===== src/rtl/vga_timing_pkg.sv =====
// Shared types, timing defaults and small helpers for the VGA timing controller.
package vga_timing_pkg;

  // Controller sequencing states.
  typedef enum logic [1:0] {
    ST_IDLE  = 2'd0,
    ST_PRIME = 2'd1,
    ST_RUN   = 2'd2
  } state_e;

  // One delay-line word: sync levels already carry their output polarity.
  typedef struct packed {
    logic hsync;
    logic vsync;
    logic de;
  } sync_bits_t;

  // Default 640x480 @ 60 Hz timing.
  localparam int DEF_WIDTH  = 640;
  localparam int DEF_HFP    = 16;
  localparam int DEF_HSW    = 96;
  localparam int DEF_HBP    = 48;
  localparam int DEF_HEIGHT = 480;
  localparam int DEF_VFP    = 10;
  localparam int DEF_VSW    = 2;
  localparam int DEF_VBP    = 33;

  // Total clocks per line.
  function automatic int calc_htotal(int width, int hfp, int hsw, int hbp);
    return width + hfp + hsw + hbp;
  endfunction

  // Total lines per frame.
  function automatic int calc_vtotal(int height, int vfp, int vsw, int vbp);
    return height + vfp + vsw + vbp;
  endfunction

  // True while pos lies inside the sync pulse [start, start+len).
  function automatic logic in_sync_region(int pos, int start, int len);
    return (pos >= start) && (pos < start + len);
  endfunction

endpackage


===== src/rtl/vga_timing_ctrl_if.sv =====
// Strobe/sync bundle between the timing controller (master) and the
// pattern source / video output side (slave).
interface vga_timing_ctrl_if #(
  parameter int HW = 12,
  parameter int VW = 12
);
  logic          i_en;
  logic          o_rd;
  logic          o_newline;
  logic          o_newframe;
  logic [HW-1:0] o_hpos;
  logic [VW-1:0] o_vpos;
  logic          o_hsync;
  logic          o_vsync;
  logic          o_de;
  logic          o_busy;

  modport master (
    input  i_en,
    output o_rd, o_newline, o_newframe, o_hpos, o_vpos,
           o_hsync, o_vsync, o_de, o_busy
  );

  modport slave (
    output i_en,
    input  o_rd, o_newline, o_newframe, o_hpos, o_vpos,
           o_hsync, o_vsync, o_de, o_busy
  );
endinterface


===== src/rtl/vga_sync_delay.sv =====
// PIPE-deep shift register aligning hsync/vsync/de with the pattern
// source's registered pixel output. PIPE=0 is a plain wire.
module vga_sync_delay
  import vga_timing_pkg::*;
#(
  parameter int         PIPE    = 2,
  parameter sync_bits_t RST_VAL = '0
) (
  input  logic       i_pixclk,
  input  logic       i_reset_n,
  input  sync_bits_t i_d,
  output sync_bits_t o_q
);

  generate
    if (PIPE == 0) begin : g_pass
      assign o_q = i_d;
    end else begin : g_pipe
      sync_bits_t r_stage [PIPE];

      // Shift the sync word one stage per pixel clock.
      always_ff @(posedge i_pixclk or negedge i_reset_n) begin
        if (!i_reset_n) begin
          // NOTE: every stage is reset so the outputs sit at their inactive
          // levels the moment reset asserts, not PIPE clocks later.
          for (int i = 0; i < PIPE; i++) r_stage[i] <= RST_VAL;
        end else begin
          r_stage[0] <= i_d;
          for (int i = 1; i < PIPE; i++) r_stage[i] <= r_stage[i-1];
        end
      end

      assign o_q = r_stage[PIPE-1];
    end
  endgenerate

endmodule


===== src/rtl/vga_timing_ctrl.sv =====
// Raster timing controller: IDLE/PRIME/RUN sequencer, h/v counters,
// source strobes and PIPE-delayed HSYNC/VSYNC/DE.
module vga_timing_ctrl
  import vga_timing_pkg::*;
#(
  parameter int HW        = 12,
  parameter int VW        = 12,
  parameter int WIDTH     = DEF_WIDTH,
  parameter int HFP       = DEF_HFP,
  parameter int HSW       = DEF_HSW,
  parameter int HBP       = DEF_HBP,
  parameter int HEIGHT    = DEF_HEIGHT,
  parameter int VFP       = DEF_VFP,
  parameter int VSW       = DEF_VSW,
  parameter int VBP       = DEF_VBP,
  parameter bit HSYNC_POL = 1'b0,
  parameter bit VSYNC_POL = 1'b0,
  parameter int PIPE      = 2
) (
  input  logic               i_pixclk,
  input  logic               i_reset_n,
  vga_timing_ctrl_if.master  bus
);

  localparam int HTOTAL = calc_htotal(WIDTH, HFP, HSW, HBP);
  localparam int VTOTAL = calc_vtotal(HEIGHT, VFP, VSW, VBP);

  localparam logic [HW-1:0] H_LAST = HW'(HTOTAL - 1);
  localparam logic [VW-1:0] V_LAST = VW'(VTOTAL - 1);

  localparam sync_bits_t SYNC_IDLE = '{hsync: ~HSYNC_POL, vsync: ~VSYNC_POL, de: 1'b0};

  generate
    if (HTOTAL > (1 << HW)) begin : g_err_htotal
      $error("HTOTAL does not fit in HW bits");
    end
    if (VTOTAL > (1 << VW)) begin : g_err_vtotal
      $error("VTOTAL does not fit in VW bits");
    end
    if (PIPE < 0 || PIPE > 7) begin : g_err_pipe
      $error("PIPE must be in 0..7");
    end
  endgenerate

  state_e        r_state;
  logic [HW-1:0] r_hcount;
  logic [VW-1:0] r_vcount;
  logic          r_stop_pend;
  logic          r_rd;
  logic          r_newline;
  logic          r_newframe;
  logic          r_busy;
  logic          r_hs_raw;
  logic          r_vs_raw;

  state_e        w_state_nxt;
  logic [HW-1:0] w_hcount_nxt;
  logic [VW-1:0] w_vcount_nxt;
  logic          w_stop_pend_nxt;
  logic          w_h_last;
  logic          w_v_last;
  logic          w_run_nxt;
  logic          w_prime_nxt;
  logic          w_hlast_nxt;
  logic          w_vlast_nxt;

  sync_bits_t    w_sync_raw;
  sync_bits_t    w_sync_dly;

  assign w_h_last = (r_hcount == H_LAST);
  assign w_v_last = (r_vcount == V_LAST);

  // Next state, counters and stop request from the current registered state.
  always_comb begin
    // NOTE: every output gets a default first so no path leaves a latch.
    w_state_nxt     = r_state;
    w_hcount_nxt    = r_hcount;
    w_vcount_nxt    = r_vcount;
    w_stop_pend_nxt = r_stop_pend;
    case (r_state)
      ST_IDLE: begin
        w_hcount_nxt    = '0;
        w_vcount_nxt    = '0;
        w_stop_pend_nxt = 1'b0;
        if (bus.i_en) w_state_nxt = ST_PRIME;
      end
      ST_PRIME: begin
        w_hcount_nxt    = '0;
        w_vcount_nxt    = '0;
        w_stop_pend_nxt = 1'b0;
        w_state_nxt     = ST_RUN;
      end
      ST_RUN: begin
        w_stop_pend_nxt = ~bus.i_en;
        if (w_h_last) begin
          w_hcount_nxt = '0;
          if (w_v_last) begin
            w_vcount_nxt = '0;
            if (r_stop_pend) begin
              w_state_nxt     = ST_IDLE;
              w_stop_pend_nxt = 1'b0;
            end
          end else begin
            w_vcount_nxt = r_vcount + VW'(1);
          end
        end else begin
          w_hcount_nxt = r_hcount + HW'(1);
        end
      end
      default: begin
        w_state_nxt     = ST_IDLE;
        w_hcount_nxt    = '0;
        w_vcount_nxt    = '0;
        w_stop_pend_nxt = 1'b0;
      end
    endcase
  end

  // Strobes are decoded from the next-cycle values so the registered
  // outputs line up with the counters they are registered alongside.
  assign w_run_nxt   = (w_state_nxt == ST_RUN);
  assign w_prime_nxt = (w_state_nxt == ST_PRIME);
  assign w_hlast_nxt = (w_hcount_nxt == H_LAST);
  assign w_vlast_nxt = (w_vcount_nxt == V_LAST);

  // Sequencer, counters and registered strobe/raw-sync outputs.
  always_ff @(posedge i_pixclk or negedge i_reset_n) begin
    if (!i_reset_n) begin
      r_state     <= ST_IDLE;
      r_hcount    <= '0;
      r_vcount    <= '0;
      r_stop_pend <= 1'b0;
      r_rd        <= 1'b0;
      r_newline   <= 1'b0;
      r_newframe  <= 1'b0;
      r_busy      <= 1'b0;
      r_hs_raw    <= 1'b0;
      r_vs_raw    <= 1'b0;
    end else begin
      // NOTE: non-blocking throughout, so every register here samples the
      // pre-edge values regardless of statement order.
      r_state     <= w_state_nxt;
      r_hcount    <= w_hcount_nxt;
      r_vcount    <= w_vcount_nxt;
      r_stop_pend <= w_stop_pend_nxt;
      r_rd        <= w_run_nxt && (int'(w_hcount_nxt) < WIDTH)
                               && (int'(w_vcount_nxt) < HEIGHT);
      r_newline   <= w_prime_nxt || (w_run_nxt && w_hlast_nxt);
      r_newframe  <= w_prime_nxt || (w_run_nxt && w_hlast_nxt && w_vlast_nxt);
      r_busy      <= (w_state_nxt != ST_IDLE);
      r_hs_raw    <= w_run_nxt && in_sync_region(int'(w_hcount_nxt), WIDTH + HFP, HSW);
      r_vs_raw    <= w_run_nxt && in_sync_region(int'(w_vcount_nxt), HEIGHT + VFP, VSW);
    end
  end

  // Apply output polarity before the delay line so its reset value is
  // simply the inactive level.
  assign w_sync_raw.hsync = r_hs_raw ? HSYNC_POL : ~HSYNC_POL;
  assign w_sync_raw.vsync = r_vs_raw ? VSYNC_POL : ~VSYNC_POL;
  assign w_sync_raw.de    = r_rd;

  vga_sync_delay #(
    .PIPE    (PIPE),
    .RST_VAL (SYNC_IDLE)
  ) u_sync_delay (
    .i_pixclk  (i_pixclk),
    .i_reset_n (i_reset_n),
    .i_d       (w_sync_raw),
    .o_q       (w_sync_dly)
  );

  assign bus.o_rd       = r_rd;
  assign bus.o_newline  = r_newline;
  assign bus.o_newframe = r_newframe;
  assign bus.o_hpos     = r_hcount;
  assign bus.o_vpos     = r_vcount;
  assign bus.o_busy     = r_busy;
  assign bus.o_hsync    = w_sync_dly.hsync;
  assign bus.o_vsync    = w_sync_dly.vsync;
  assign bus.o_de       = w_sync_dly.de;

endmodule

===== src/flat_wrapper.sv =====
// flat-port wrapper written by rule: the top's interface ports become plain ports
module vga_timing_ctrl_flat import vga_timing_pkg::*;
#(
  parameter int HW        = 12,
  parameter int VW        = 12,
  parameter int WIDTH     = DEF_WIDTH,
  parameter int HFP       = DEF_HFP,
  parameter int HSW       = DEF_HSW,
  parameter int HBP       = DEF_HBP,
  parameter int HEIGHT    = DEF_HEIGHT,
  parameter int VFP       = DEF_VFP,
  parameter int VSW       = DEF_VSW,
  parameter int VBP       = DEF_VBP,
  parameter bit HSYNC_POL = 1'b0,
  parameter bit VSYNC_POL = 1'b0,
  parameter int PIPE      = 2
)
  (i_pixclk, i_reset_n, bus_i_en, bus_o_rd, bus_o_newline, bus_o_newframe, bus_o_hpos, bus_o_vpos, bus_o_hsync, bus_o_vsync, bus_o_de, bus_o_busy);
  vga_timing_ctrl_if #(.HW(HW), .VW(VW)) bus_i ();
  input  logic i_pixclk;
  input  logic i_reset_n;
  input wire logic [$bits(bus_i.i_en)-1:0] bus_i_en;
  output wire logic [$bits(bus_i.o_rd)-1:0] bus_o_rd;
  output wire logic [$bits(bus_i.o_newline)-1:0] bus_o_newline;
  output wire logic [$bits(bus_i.o_newframe)-1:0] bus_o_newframe;
  output wire logic [$bits(bus_i.o_hpos)-1:0] bus_o_hpos;
  output wire logic [$bits(bus_i.o_vpos)-1:0] bus_o_vpos;
  output wire logic [$bits(bus_i.o_hsync)-1:0] bus_o_hsync;
  output wire logic [$bits(bus_i.o_vsync)-1:0] bus_o_vsync;
  output wire logic [$bits(bus_i.o_de)-1:0] bus_o_de;
  output wire logic [$bits(bus_i.o_busy)-1:0] bus_o_busy;
  assign bus_i.i_en = bus_i_en;
  assign bus_o_rd = bus_i.o_rd;
  assign bus_o_newline = bus_i.o_newline;
  assign bus_o_newframe = bus_i.o_newframe;
  assign bus_o_hpos = bus_i.o_hpos;
  assign bus_o_vpos = bus_i.o_vpos;
  assign bus_o_hsync = bus_i.o_hsync;
  assign bus_o_vsync = bus_i.o_vsync;
  assign bus_o_de = bus_i.o_de;
  assign bus_o_busy = bus_i.o_busy;
  vga_timing_ctrl #(.HW(HW), .VW(VW), .WIDTH(WIDTH), .HFP(HFP), .HSW(HSW), .HBP(HBP), .HEIGHT(HEIGHT), .VFP(VFP), .VSW(VSW), .VBP(VBP), .HSYNC_POL(HSYNC_POL), .VSYNC_POL(VSYNC_POL), .PIPE(PIPE)) u_core (.i_pixclk(i_pixclk), .i_reset_n(i_reset_n), .bus(bus_i));
endmodule

===== config.mk =====
export PLATFORM = asap7
export DESIGN_NAME = vga_timing_ctrl_flat
export DESIGN_NICKNAME = d
export VERILOG_FILES = /design/src/rtl/vga_timing_pkg.sv /design/src/rtl/vga_timing_ctrl_if.sv /design/src/rtl/vga_sync_delay.sv /design/src/rtl/vga_timing_ctrl.sv /design/src/flat_wrapper.sv
export SDC_FILE = /design/constraint.sdc
export NUM_CORES = 1
export LEC_CHECK = 0
export BUFFER_PORTS_ARGS = -buffer_cell BUFx2_ASAP7_75t_R
export CORE_MARGIN = 1
export CORE_UTILIZATION = 40
export CORNER = TC
export DETAILED_ROUTE_END_ITERATION = 6
export GPL_TIMING_DRIVEN = 0
export PLACE_DENSITY = 0.65
export SLEW_MARGIN = 10
export SYNTH_ARGS = -nofsm -noshare
export SYNTH_HDL_FRONTEND = slang
export SYNTH_SLANG_ARGS = --single-unit

===== constraint.sdc =====
# times in ps, capacitances in fF
create_clock -name i_pixclk -period 910 [get_ports i_pixclk]
set_input_delay 182 -clock i_pixclk [delete_from_list [all_inputs] [get_ports i_pixclk]]
set_output_delay 182 -clock i_pixclk [all_outputs]
set_load 2 [all_outputs]

### Yosys cells after proc, flatten, opt, wreduce, memory -nomap -nowiden

Cells that the tools add are included.

* output and inout port bits: 31
* logic and storage cells: 61
* flip-flop bits (word level): 39
* input port bits: 3

* order comparisons: 6
* bitwise logic cells: 1
* muxes and demuxes: 16
* add/subtract/negate cells: 2
* equality and inequality tests: 8
* reductions and logical operators: 12

Operators by type and width (count)
* $mux W12: 5
* $eq A12 B10 Y1 const B: 4
* $add A12 B1 Y12 const B: 2
* $lt A12 B10 Y1 const B: 2
* $lt A12 B9 Y1 const B: 2
* $ge A12 B10 Y1 const B: 1
* $ge A12 B9 Y1 const B: 1
* $logic_and A1 B1 Y1: 8
* $mux W2: 4
* $mux W1: 6
* $pmux W2 S3: 1
* $eq A2 B1 Y1 const B: 2
* $eq A2 B2 Y1 const B: 2
* $logic_not A2 Y1: 1
* $logic_or A1 B1 Y1: 2
* $reduce_bool A2 Y1: 1
* $not A1 Y1: 1

### Logic depth before layout (Yosys ltp)

Gate-level depths: netlist of run 1.

* depth in word-level cells: 8
* depth in mapped cells: 10
* depth with buffers taken out: 8

### Modules after synthesis

Synthesis of run 1 repeated with hierarchy kept, for this count alone.

* cell total of the unflattened synthesis: 212
* area, all modules: 30.312 um^2

By module, submodules not included
* vga_timing_ctrl: sequential area each 12.510 um^2, area each 27.338 um^2, cells an instance 196, instances 1
* vga_sync_delay: sequential area each 2.274 um^2, area each 2.974 um^2, cells an instance 16, instances 1

### Least setup slack after synthesis of run 1

OpenSTA, ideal clock, no wires.

* kind: reg2reg
* start: register u_core.r_hcount[0] (netlist: u_core.bus.o_hpos[0])
* end: register u_core.r_vs_raw
* path buffers: 2
* cell stages (with the launch flop): 10
* clock period less this slack: 385.7 ps
* slack: 524.3 ps
* arrival time: 363.6 ps
* library setup time: 22.1 ps
* required time: 887.9 ps
* path through: DFFASRHQNx1 > OR5x1 > BUFx3 > OR4x2 > BUFx6f > OAI21x1 > AND3x2 > AND4x1 > AND2x4 > AND5x2

* word-level cells in the longest chain between the ends: 6
* elaborated cells between the ends (all ways): 10
* those cells by class: order compare (2); eq/ne (2); mux (4); reduce/logical (2)

Ends and longest elaborated chain
* from (decl): RTL line vga_timing_ctrl.sv:46 `logic [HW-1:0] r_hcount;`
* from (signal assigned): RTL line vga_timing_ctrl.sv:143 `r_hcount <= w_hcount_nxt;`
* $eq A12 B10 Y1 (*): RTL line vga_timing_ctrl.sv:70 `assign w_h_last = (r_hcount == H_LAST);`
* $mux W12 (*): RTL line vga_timing_ctrl.sv:95 `if (w_h_last) begin`
* $mux W12 (*): RTL line vga_timing_ctrl.sv:80 `case (r_state)`
* named net u_core.w_vcount_nxt[5]: RTL line vga_timing_ctrl.sv:58 `logic [VW-1:0] w_vcount_nxt;`
* $ge A12 B9 Y1 or $lt A12 B9 Y1 (tied branches): RTL line vga_timing_pkg.sv:40 `return (pos >= start) && (pos < start + len);`
* $logic_and A1 B1 Y1 (*): RTL line vga_timing_pkg.sv:40
* $logic_and A1 B1 Y1 (*): RTL line vga_timing_ctrl.sv:152 `r_vs_raw <= w_run_nxt && in_sync_region(int'(w_vcount_nxt), HEIGHT + VFP, VSW);`
* to (signal assigned): RTL line vga_timing_ctrl.sv:152
* to (decl): RTL line vga_timing_ctrl.sv:54 `logic r_vs_raw;`

The timed path passes the listed nets; every way through them passes the cells marked *.

### Worst setup path in the final report of run 1

* start: register u_core.r_hcount[3] (netlist: u_core.bus.o_hpos[3])
* end: register u_core.r_newframe (netlist: u_core.bus.o_newframe)

* word-level cells in the longest chain between the ends: 7
* elaborated cells between the ends (all ways): 15
* those cells by class: add/sub (1); eq/ne (5); mux (6); reduce/logical (3)

Ends and longest elaborated chain
* $add A12 B1 Y12 or $eq A12 B10 Y1 (tied branches): RTL line vga_timing_ctrl.sv:107, vga_timing_ctrl.sv:70
* $mux W12 or $mux W2 (tied branches): RTL line vga_timing_ctrl.sv:95
* $mux W12 or $pmux W2 S3 (tied branches): RTL line vga_timing_ctrl.sv:80
* $eq A12 B10 Y1 or $eq A2 B2 Y1 (tied branches): RTL line vga_timing_ctrl.sv:123, vga_timing_ctrl.sv:121
* $logic_and A1 B1 Y1 (2 in series): RTL line vga_timing_ctrl.sv:149 `r_newframe <= w_prime_nxt || (w_run_nxt && w_hlast_nxt && w_vlast_nxt);`
* $logic_or A1 B1 Y1 (*): RTL line vga_timing_ctrl.sv:149
* to (signal assigned): RTL line vga_timing_ctrl.sv:149
* to (decl): RTL line vga_timing_ctrl.sv:51 `logic r_newframe;`

Every way passes the cells marked *; elsewhere a longest branch is shown, timed or not.

==> results of run 1 <==
==> registers in the layout (all words and copies together), names as in the netlist <==
name                                flops
u_core.bus.o_busy                       1
u_core.bus.o_hpos                      12
u_core.bus.o_newframe                   1
u_core.bus.o_newline                    1
u_core.bus.o_rd                         1
u_core.bus.o_vpos                      12
u_core.r_hs_raw                         1
u_core.r_state                          2
u_core.r_stop_pend                      1
u_core.r_vs_raw                         1
u_core.u_sync_delay.g_pipe.r_stage      3
u_core.u_sync_delay.o_q                 3
==> path summary, 6_finish.rpt <==
kind	from	end	slack, ps	cells past startpoint
worst max-delay path	u_core.bus.o_hpos[3]	u_core.bus.o_newframe	493	8
worst min-delay path	u_core.r_vs_raw	u_core.u_sync_delay.g_pipe.r_stage[4]	39	0
worst max register to register	u_core.bus.o_hpos[3]	u_core.bus.o_newframe	493	8
worst min register to register	u_core.r_vs_raw	u_core.u_sync_delay.g_pipe.r_stage[4]	39	0
max in group asynchronous	i_reset_n	u_core.u_sync_delay.g_pipe.r_stage[4]	673	1
min in group asynchronous	i_reset_n	u_core.bus.o_hpos[8]	154	1
==> report_power, final <==
group / total, W / switching, W / internal (W)
sequential: 0.0000493 / 0.00000628 / 0.0000430
combinational: 0.0000344 / 0.0000180 / 0.0000163
clock: 0.0000313 / 0.0000170 / 0.0000143
==> per-stage QoR <==
stage               total power, W  hold WS [ps]
detailed placement       0.0000851          41.5
finish                    0.000115          39.0
floorplan                0.0000759          40.9
global placement         0.0000847          41.3
CTS                       0.000116          39.4
global route              0.000119          39.3
==> worst max-delay path, cell delays in order (launching register included) <==
cell and delay, ps:
DFFASRHQNx1 83, OR5x1 51, BUFx3 27, OR5x1 65, OR3x1 44, NAND3x1 23
AND5x1 48, AND4x1 35, AO21x1 20
==> cells in the final DEF, fill, tap and decap left out, drive strengths merged <==
cell type / n
OR3: 9
XOR2: 1
OR4: 9
AND4: 9
OA21: 1
AND2: 6
NOR3: 3
AOI211: 1
DFFASRHQN: 39
AND5: 4
TIEHI: 39
AO32: 1
XNOR2: 7
OAI21: 5
AOI21: 3
NOR2: 6
OR5: 4
AO21: 6
BUF: 49
OR2: 8
OA211: 1
NAND2: 16
AND3: 14
NAND3: 3
INV: 44
==> metal layers <==
metal  wire (um)  track usage [%]
M7             0                0
M6             0                0
M5            21             2.36
M4            44             2.09
M3           266             11.8
M2           209             13.1
==> logic make-up (layout without fill, tap and decap cells) <==
logic type             count (synthesis)  after routing  synth area share, %
flip-flops                            39             39                 49.4
AND/OR/NAND/NOR                       91             91                 30.8
XOR/XNOR                               8              8                 4.29
buffers and inverters                 52             93                 8.77
AO/OA/AOI/OAI                         18             18                 6.58
other                                  1             39                0.146
==> cell type report <==
class	count	area [um2]	share of cell area (%)
Tie cell	39	1.71	4.66
Clock inverter	1	0.0729	0.199
Clock buffer	7	0.744	2.03
Sequential cell	39	14.8	40.4
Inverter	43	1.88	5.14
Buffer	9	0.744	2.03
Timing Repair Buffer	33	2.41	6.57
Multi-Input combinational cell	117	12.5	34.1
Tap cell	62	1.81	4.94
==> results.cfg, run 1 <==
[sta]
worstMarginPinSlew_ps = 177
hold_viol_final = 0
max_freq_mhz = 2400
min_period_ps = 417
slew_headroom_pct = 44.8
min_period_over_period_pct = 45.8
fin_ws_ps = 493
maxSlewViolCount = 0
tns_ps = 0
fin_skew_ps = 5.17
rsz0062_at_grt = no
setup_viol = 0

[place]
dp_hpwl_um = 402
globalplace.congestion = 0.548
place_area_um2 = 35.8
dp.cells = 342
preCtsSetupSlack_ps = 506
port_buffers = 33

[synth]
ys_types = 32
synth_area_um2 = 29.9
synthCells = 209
synth_most_common_cell = INVx1
yosys_warnings = 1
yosysSeqAreaShare_pct = 49.4
ys_seq_elements = 39
synth_ff_type = DFFASRHQNx1
synthTopCellsByCount = 43 x INVx1, 39 x DFFASRHQNx1, 16 x NAND2x1
synth_area_leaders = DFFASRHQNx1 49%, INVx1 6.3%, NAND2x1 4.7%
synthArstFlopShare_pct = 100
yosys.area.top_type = DFFASRHQNx1
syn_avg_cell_area_um2 = 0.143
synth_top_area_share_pct = 49.4

[drt]
wire_per_inst_um = 1.55
drtIter0Drc = 59
routed_wl_um = 542
routed_via_density = 5.93
drc = 0
vias = 2074
drt_pass1_iterations = 2
ant_nets = 0

[clocking]
clock_path_buffers = 2
postCtsHoldBufs = 0
cts.sinks = 39
cts_tree = built
clkTransAtPathRegs_ps = 37
cts-root-buf = BUFx2
htree_levels = 2
cts_buffers = 5
clkLatencyLatePin_ps = 54
post_cts_resized = 0
postCtsSetupBuffers = 0

[finish]
n_antenna_cell = 0
area_delta_synth_final_pct = 22.4
final_cell_area_um2 = 36.6
fillers = 423
utilization_pct = 50.9
stdcell_count = 350
nets = 290
drive_above_1_share_pct = 27.1

[global_routing]
grt_pass1_vias = 1871
grt_max_degree = 40
grtUsageTotal_pct = 5.99
grt_pass1_wl_um = 861
grt.overflow.total = 0

[floorplanning]
core_area_um2 = 71.9
die_h_um = 10.6
fp.dieW_um = 10.6
rows = 31
initial_core_util_pct = 41.6
ioPinCount = 34
die_area_um2 = 113

[power_and_ir_drop]
power.leakage_nw = 27.9
ir_drop_mv = 0.750
p_per_area_nw_per_um2 = 3140

[job]
cap_violations = 0

[worst_setup_path]
setup.worst_path.class = register to register
arrival_ps = 455
path_max_fanout = 8
crit_required_ps = 948
crit_path_end_kind = register
cp-start-kind = register

[run_status]
status = finished clean

[min_path]
hp-class = register to register
(Power assumes the default switching activity.)
==> run 2, diff against run 1 <==
--- a/config.mk
+++ b/config.mk
@@ -5,13 +5,14 @@
 export SDC_FILE = /design/constraint.sdc
 export NUM_CORES = 1
 export LEC_CHECK = 0
+export ABC_AREA = 1
 export BUFFER_PORTS_ARGS = -buffer_cell BUFx2_ASAP7_75t_R
 export CORE_MARGIN = 1
 export CORE_UTILIZATION = 40
 export CORNER = TC
 export DETAILED_ROUTE_END_ITERATION = 6
 export GPL_TIMING_DRIVEN = 0
-export PLACE_DENSITY = 0.65
+export PLACE_DENSITY = 0.66
 export SLEW_MARGIN = 10
 export SYNTH_ARGS = -nofsm -noshare
 export SYNTH_HDL_FRONTEND = slang
==> constraint.sdc (replaced) <==
# times in ps, capacitances in fF
create_clock -name i_pixclk -period 340 [get_ports i_pixclk]
set_input_delay 68 -clock i_pixclk [delete_from_list [all_inputs] [get_ports i_pixclk]]
set_output_delay 68 -clock i_pixclk [all_outputs]
set_load 2 [all_outputs]
==> results.cfg, run 2 <==
[run_status]
status = finished clean

[finish]
nets = 388
final_common_cell = INVx1
final_cell_mix = 50 x INVx1, 44 x NAND2x1, 43 x BUFx2
area_delta_synth_final_pct = 21.0
n_antenna_cell = 0
final_cell_area_um2 = 46.0
drive_above_1_share_pct = 29.4

[synth]
synthCells = 291
synth_simple_gate_area_share_pct = 36.6
synthArstFlopShare_pct = 100
syn_avg_cell_area_um2 = 0.131
yosys.area.top_type = DFFASRHQNx1
synth_most_common_cell = INVx1
synth_comb_area_leader = simple AND/OR/NAND/NOR gates
yosys_warnings = 1
ys_types = 29
synth_area_um2 = 38.0
synth_top_area_share_pct = 38.9
synth_ff_type = DFFASRHQNx1
synth_fa_ha_area_share_pct = 0
yosysSeqAreaShare_pct = 38.9
synth_compound_gate_area_share_pct = 11.3
synth_area_leaders = DFFASRHQNx1 39%, NAND2x1 10%, NOR2x1 9.0%
ys_seq_elements = 39
synthTopCellsByCount = 50 x INVx1, 44 x NAND2x1, 39 x DFFASRHQNx1, 39 x NOR2x1
synth-xor-area-share_pct = 3.37

[drt]
drtIter0Drc = 36
routed_via_density = 5.60
drc = 0
wl_m3_um = 351
wl_m2_um = 263
wl_m4_um = 49
ant_nets = 0
drt_pass1_iterations = 4
routed_wl_um = 682
wire_per_inst_um = 1.50
vias = 2544

[sta]
fin_skew_ps = 5.01
rsz0062_at_grt = no
maxSlewViolCount = 0
slew_headroom_pct = 43.7
min_period_ps = 329
setup_viol = 0
hold_viol_final = 0
fin_ws_ps = 11.1
max_freq_mhz = 3040
min_period_over_period_pct = 96.7
worstMarginPinSlew_ps = 180
tns_ps = 0

[clocking]
clock_path_buffers = 2
post_cts_resized = 0
cts_buffers = 5
cts_tree = built
clkLatencyLatePin_ps = 52
cts-root-buf = BUFx2
htree_levels = 2
cts.sinks = 39
postCtsHoldBufs = 0
clkTransAtPathRegs_ps = 32

[place]
preCtsSetupSlack_ps = -5.99
port_buffers = 33
globalplace.congestion = 0.537
place_area_um2 = 44.1
dp_hpwl_um = 542

[worst_setup_path]
r2r_slack_ps = 11
cp_cell_sequence = BUFx3, NAND2x1, NOR2x1, NAND3x1, BUFx6f, NAND2x1, OAI21x1, NAND2x1, NOR2x1, NAND2x1, NOR2x1, AND2x2
crit_required_ps = 377
cp-start-kind = register
cp_slowest_cell = DFFASRHQNx1
cp_common_cell = NAND2x1
max_stage_delay_ps = 80
setup.worst_path.class = register to register
arrival_ps = 366
path_max_fanout = 10
crit_path_end_kind = register

[power_and_ir_drop]
switching_share_pct = 42.2
ir_drop_mv = 2.04
power_switching_w = 0.000150
pwr-share-seq_pct = 37.6
p_clk_share_pct = 16.4
p_per_area_nw_per_um2 = 7730
power.leakage_nw = 37.8
pwr-share-comb_pct = 45.9
internal-power_w = 0.000206
power_w = 0.000356

[floorplanning]
die_area_um2 = 138
initial_core_util_pct = 41.4
die_h_um = 11.8
rows = 35
core_area_um2 = 91.9
fp.dieW_um = 11.8
ioPinCount = 34

[global_routing]
grt_pass1_wl_um = 1110
grt.overflow.total = 0
grt_pass1_vias = 2414
grt_max_degree = 40
grtUsageTotal_pct = 6.24

[job]
cap_violations = 0

[min_path]
hp-class = input pin to register
[run 2: power by group through the flow]
| stage | clock network [W] | registers, W | logic, W |
|---|---|---|---|
| finish | 0.0000585 | 0.000134 | 0.000164 |
| global route | 0.0000637 | 0.000135 | 0.000171 |
| CTS | 0.0000596 | 0.000135 | 0.000150 |
| detailed placement | 0 | 0.000141 | 0.000139 |
| global placement | 0 | 0.000141 | 0.000138 |
| floorplan | 0 | 0.000139 | 0.000112 |
[run 2: path summary, 6_finish.rpt]
| path | cells after the start | to | start |
|---|---|---|---|
| setup / recovery | 12 | u_core.r_vs_raw | u_core.bus.o_hpos[5] |
| hold / removal | 3 | u_core.r_stop_pend | bus_i_en |
| setup reg to reg | 12 | u_core.r_vs_raw | u_core.bus.o_hpos[5] |
| hold reg to reg | 0 | u_core.u_sync_delay.g_pipe.r_stage[5] | u_core.r_hs_raw |
| max in group asynchronous | 1 | u_core.u_sync_delay.g_pipe.r_stage[4] | i_reset_n |
| min in group asynchronous | 1 | u_core.bus.o_hpos[0] | i_reset_n |
[run 2: cells by family (layout without fill, tap and decap cells)]
family	Yosys count	count (layout)
other	1	39
DFF	39	39
and+or+nand+nor	137	137
xor gates and xnor gates	8	8
AOI/OAI and AO/OA	38	38
buffers and inverters	68	123
[run 2: worst max-delay path: cells and delay by family, from the launching register on]
kind | cells | cell delay (ps)
simple gates | 9 | 155
flops | 1 | 80
buf+inv | 2 | 62
compound gates | 1 | 13
[run 2: layout make-up]
cell class,count,area [um2]
plain buffers,10,0.991
clock buffers,6,0.437
fillers,528,45.8
inverters,58,2.73
multi-input cells,183,19.5
flip-flops and latches,39,14.8
well taps,70,2.04
tie cells,39,1.71
repair buffers,49,3.86
[run 2: timing repair]
item,CTS,global route
pin swaps,1,2
gates cloned,0,0
endpoints found under the setup margin,4,5
endpoints found under the hold margin,0,0
setup buffers,5,11
[run 2: metal layers]
metal	up-vias	GRT usage (%)	share of wire, %
M2	1412	13.4	39
M5	0	1.54	2.5
M1	1020	-	-
M7	-	0	0
M3	89	13.3	51
M4	23	2.02	7.2
M6	0	0	0
[run 2: per-stage QoR]
stage,utilization (%),cells,hold slack [ps]
after floorplan,-,329,40.9
after global placement,48.1,432,41.0
after detailed placement,48.1,432,41.3
after CTS,49.1,443,32.1
after global routing,50.1,454,30.6
final,50.1,454,33.3
==> run 3, diff against run 2 <==
--- a/config.mk
+++ b/config.mk
@@ -8,11 +8,11 @@
 export ABC_AREA = 1
 export BUFFER_PORTS_ARGS = -buffer_cell BUFx2_ASAP7_75t_R
 export CORE_MARGIN = 1
-export CORE_UTILIZATION = 40
+export CORE_UTILIZATION = 30
 export CORNER = TC
 export DETAILED_ROUTE_END_ITERATION = 6
 export GPL_TIMING_DRIVEN = 0
-export PLACE_DENSITY = 0.66
+export PLACE_DENSITY = 0.54
 export SLEW_MARGIN = 10
 export SYNTH_ARGS = -nofsm -noshare
 export SYNTH_HDL_FRONTEND = slang
==> results.cfg, run 3 (synthesized netlist as in run 2, its figures left out) <==
[sta]
tns_ps = 0
maxSlewViolCount = 0
setup_viol = 0
slew_headroom_pct = 42.2
fin_skew_ps = 3.53
hold_viol_final = 0
rsz0062_at_grt = yes
max_freq_mhz = 3040
min_period_ps = 329
min_period_over_period_pct = 96.7
fin_ws_ps = 11.1
worstMarginPinSlew_ps = 185

[power_and_ir_drop]
switching_share_pct = 41.3
internal-power_w = 0.000229
power.leakage_nw = 39.4
power_switching_w = 0.000161
pwr-share-seq_pct = 34.5
p_per_area_nw_per_um2 = 8270
power_w = 0.000390
ir_drop_mv = 2.84
pwr-share-comb_pct = 42.6
p_clk_share_pct = 23.0

[clocking]
cts_buffers = 5
clkTransAtPathRegs_ps = 25
cts-root-buf = BUFx4
htree_levels = 2
clock_path_buffers = 2
cts_tree = built
cts.sinks = 39
clkLatencyLatePin_ps = 57

[place]
port_buffers = 33
dp_hpwl_um = 561
preCtsSetupSlack_ps = -4.96
globalplace.congestion = 0.534
place_area_um2 = 44.5

[finish]
nets = 392
n_antenna_cell = 0
drive_above_1_share_pct = 30.8
final_common_cell = INVx1
fillers = 676
area_delta_synth_final_pct = 24.2
final_cell_mix = 50 x INVx1, 43 x NAND2x1, 39 x NOR2x1, 39 x DFFASRHQNx1, 39 x TIEHIx1
final_cell_area_um2 = 47.2

[worst_setup_path]
crit_required_ps = 381
critPathTopFamily = simple AND/OR/NAND/NOR gates
r2r_slack_ps = 11
cp-start-kind = register
setup.worst_path.class = register to register
regToRegEndpoint = u_core.r_vs_raw
worstRegToRegCells = 10
cp_slowest_cell = DFFASRHQNx1
max_stage_delay_ps = 80
path_max_fanout = 9
r2r-start = u_core.bus.o_hpos[10]
path_buf_inv = 0
cp_cell_sequence = AND2x2, NAND2x1, NOR3x2, NAND2x2, NAND2x1, NOR2x2, AND2x2, NAND2x1, NOR2x1, AND2x2
crit_path_end_kind = register
cp.depth = 10
arrival_ps = 370
cp-endpoint = u_core.r_vs_raw
cp-startpoint = u_core.bus.o_hpos[10]

[floorplanning]
initial_core_util_pct = 30.6
core_area_um2 = 124
die_h_um = 13.3
rows = 41
die_area_um2 = 176
fp.dieW_um = 13.3
ioPinCount = 34

[drt]
ant_nets = 0
drtIter0Drc = 31
wl_m2_um = 310
drt_pass1_iterations = 3
wl_m3_um = 378
wire_per_inst_um = 1.57
routed_via_density = 5.38
drc = 0
routed_wl_um = 739
wl_m4_um = 37
vias = 2540

[global_routing]
grt.overflow.total = 0
grt_max_degree = 40
grt_pass1_vias = 2421
grtUsageTotal_pct = 5.16
grt_pass1_wl_um = 1170

[job]
cap_violations = 0

[run_status]
status = finished clean

[min_path]
hp-class = input pin to register
## run 3: changes by cell type in the layout (fill, tap and decap cells not counted)
cell     delta
NAND2x2     +1
INVx6       +1
NAND2x1     -1
BUFx4       +5
INVx3       +1
BUFx3       +4
BUFx8       +1
BUFx2       -6
## run 3: cell type report
type	instances	area (um2)	area share, %
plain buffers	10	0.991	2.10
clock buffers	6	0.685	1.45
clock inverters	2	0.190	0.401
inverters	58	2.73	5.77
multi-input cells	183	19.6	41.4
flip-flops and latches	39	14.8	31.3
well taps	82	2.39	5.06
tie cells	39	1.71	3.61
repair buffers	53	4.21	8.92
## run 3: worst register-to-register path, stage delays in order, from the launching register on
cell and delay [ps]:
DFFASRHQNx1 80, AND2x2 32, NAND2x1 26, NOR3x2 39
NAND2x2 26, NAND2x1 17, NOR2x2 17, AND2x2 22
NAND2x1 10, NOR2x1 20, AND2x2 25
## run 3: how the worst min path moves through the flow
| stage | from | end | slack (ps) | cells past startpoint |
|---|---|---|---|---|
| 4_1_cts | bus_i_en | u_core.r_stop_pend | 30 | 3 |
| 3_5_place_dp | u_core.r_vs_raw | u_core.u_sync_delay.g_pipe.r_stage[4] | 42 | 0 |
| 2_1_floorplan | u_core.r_vs_raw | u_core.u_sync_delay.g_pipe.r_stage[4] | 41 | 0 |
| 3_3_place_gp | u_core.r_vs_raw | u_core.u_sync_delay.g_pipe.r_stage[4] | 41 | 0 |
| 5_1_grt | bus_i_en | u_core.r_stop_pend | 29 | 3 |
| 6_report | bus_i_en | u_core.r_stop_pend | 30 | 3 |
## run 3: stage by stage
| step | util (%) | hold slack, ps | instances |
|---|---|---|---|
| floorplan | - | 40.9 | 329 |
| global placement | 35.8 | 41.0 | 444 |
| detailed placement | 35.8 | 42.2 | 444 |
| CTS | 36.8 | 29.7 | 457 |
| global route | 38.0 | 28.6 | 472 |
| finish | 38.0 | 30.0 | 472 |
## run 3: timing repair
action / CTS / global route
gates resized for setup: 0 / 2
endpoints found under the setup margin: 3 / 5
gates cloned: 0 / 1
hold buffers: 0 / 0
setup buffers: 5 / 14
pin swaps: 2 / 2
## run 3: power by group through the flow
stage / Combinational (W) / Clock, W / Sequential (W)
after floorplan: 0.000112 / 0 / 0.000139
after global placement: 0.000139 / 0 / 0.000141
after detailed placement: 0.000139 / 0 / 0.000142
after CTS: 0.000149 / 0.0000916 / 0.000137
after global routing: 0.000175 / 0.0000961 / 0.000136
final: 0.000166 / 0.0000897 / 0.000135
## run 3: per-layer routing
layer / up-vias / share of wire [%] / global-route usage (%)
M7: - / 0 / 0
M6: 0 / 0 / 0
M2: 1408 / 42 / 11.7
M3: 83 / 51 / 10.9
M4: 19 / 5.0 / 1.46
M5: 0 / 1.8 / 1.03
M1: 1030 / - / -
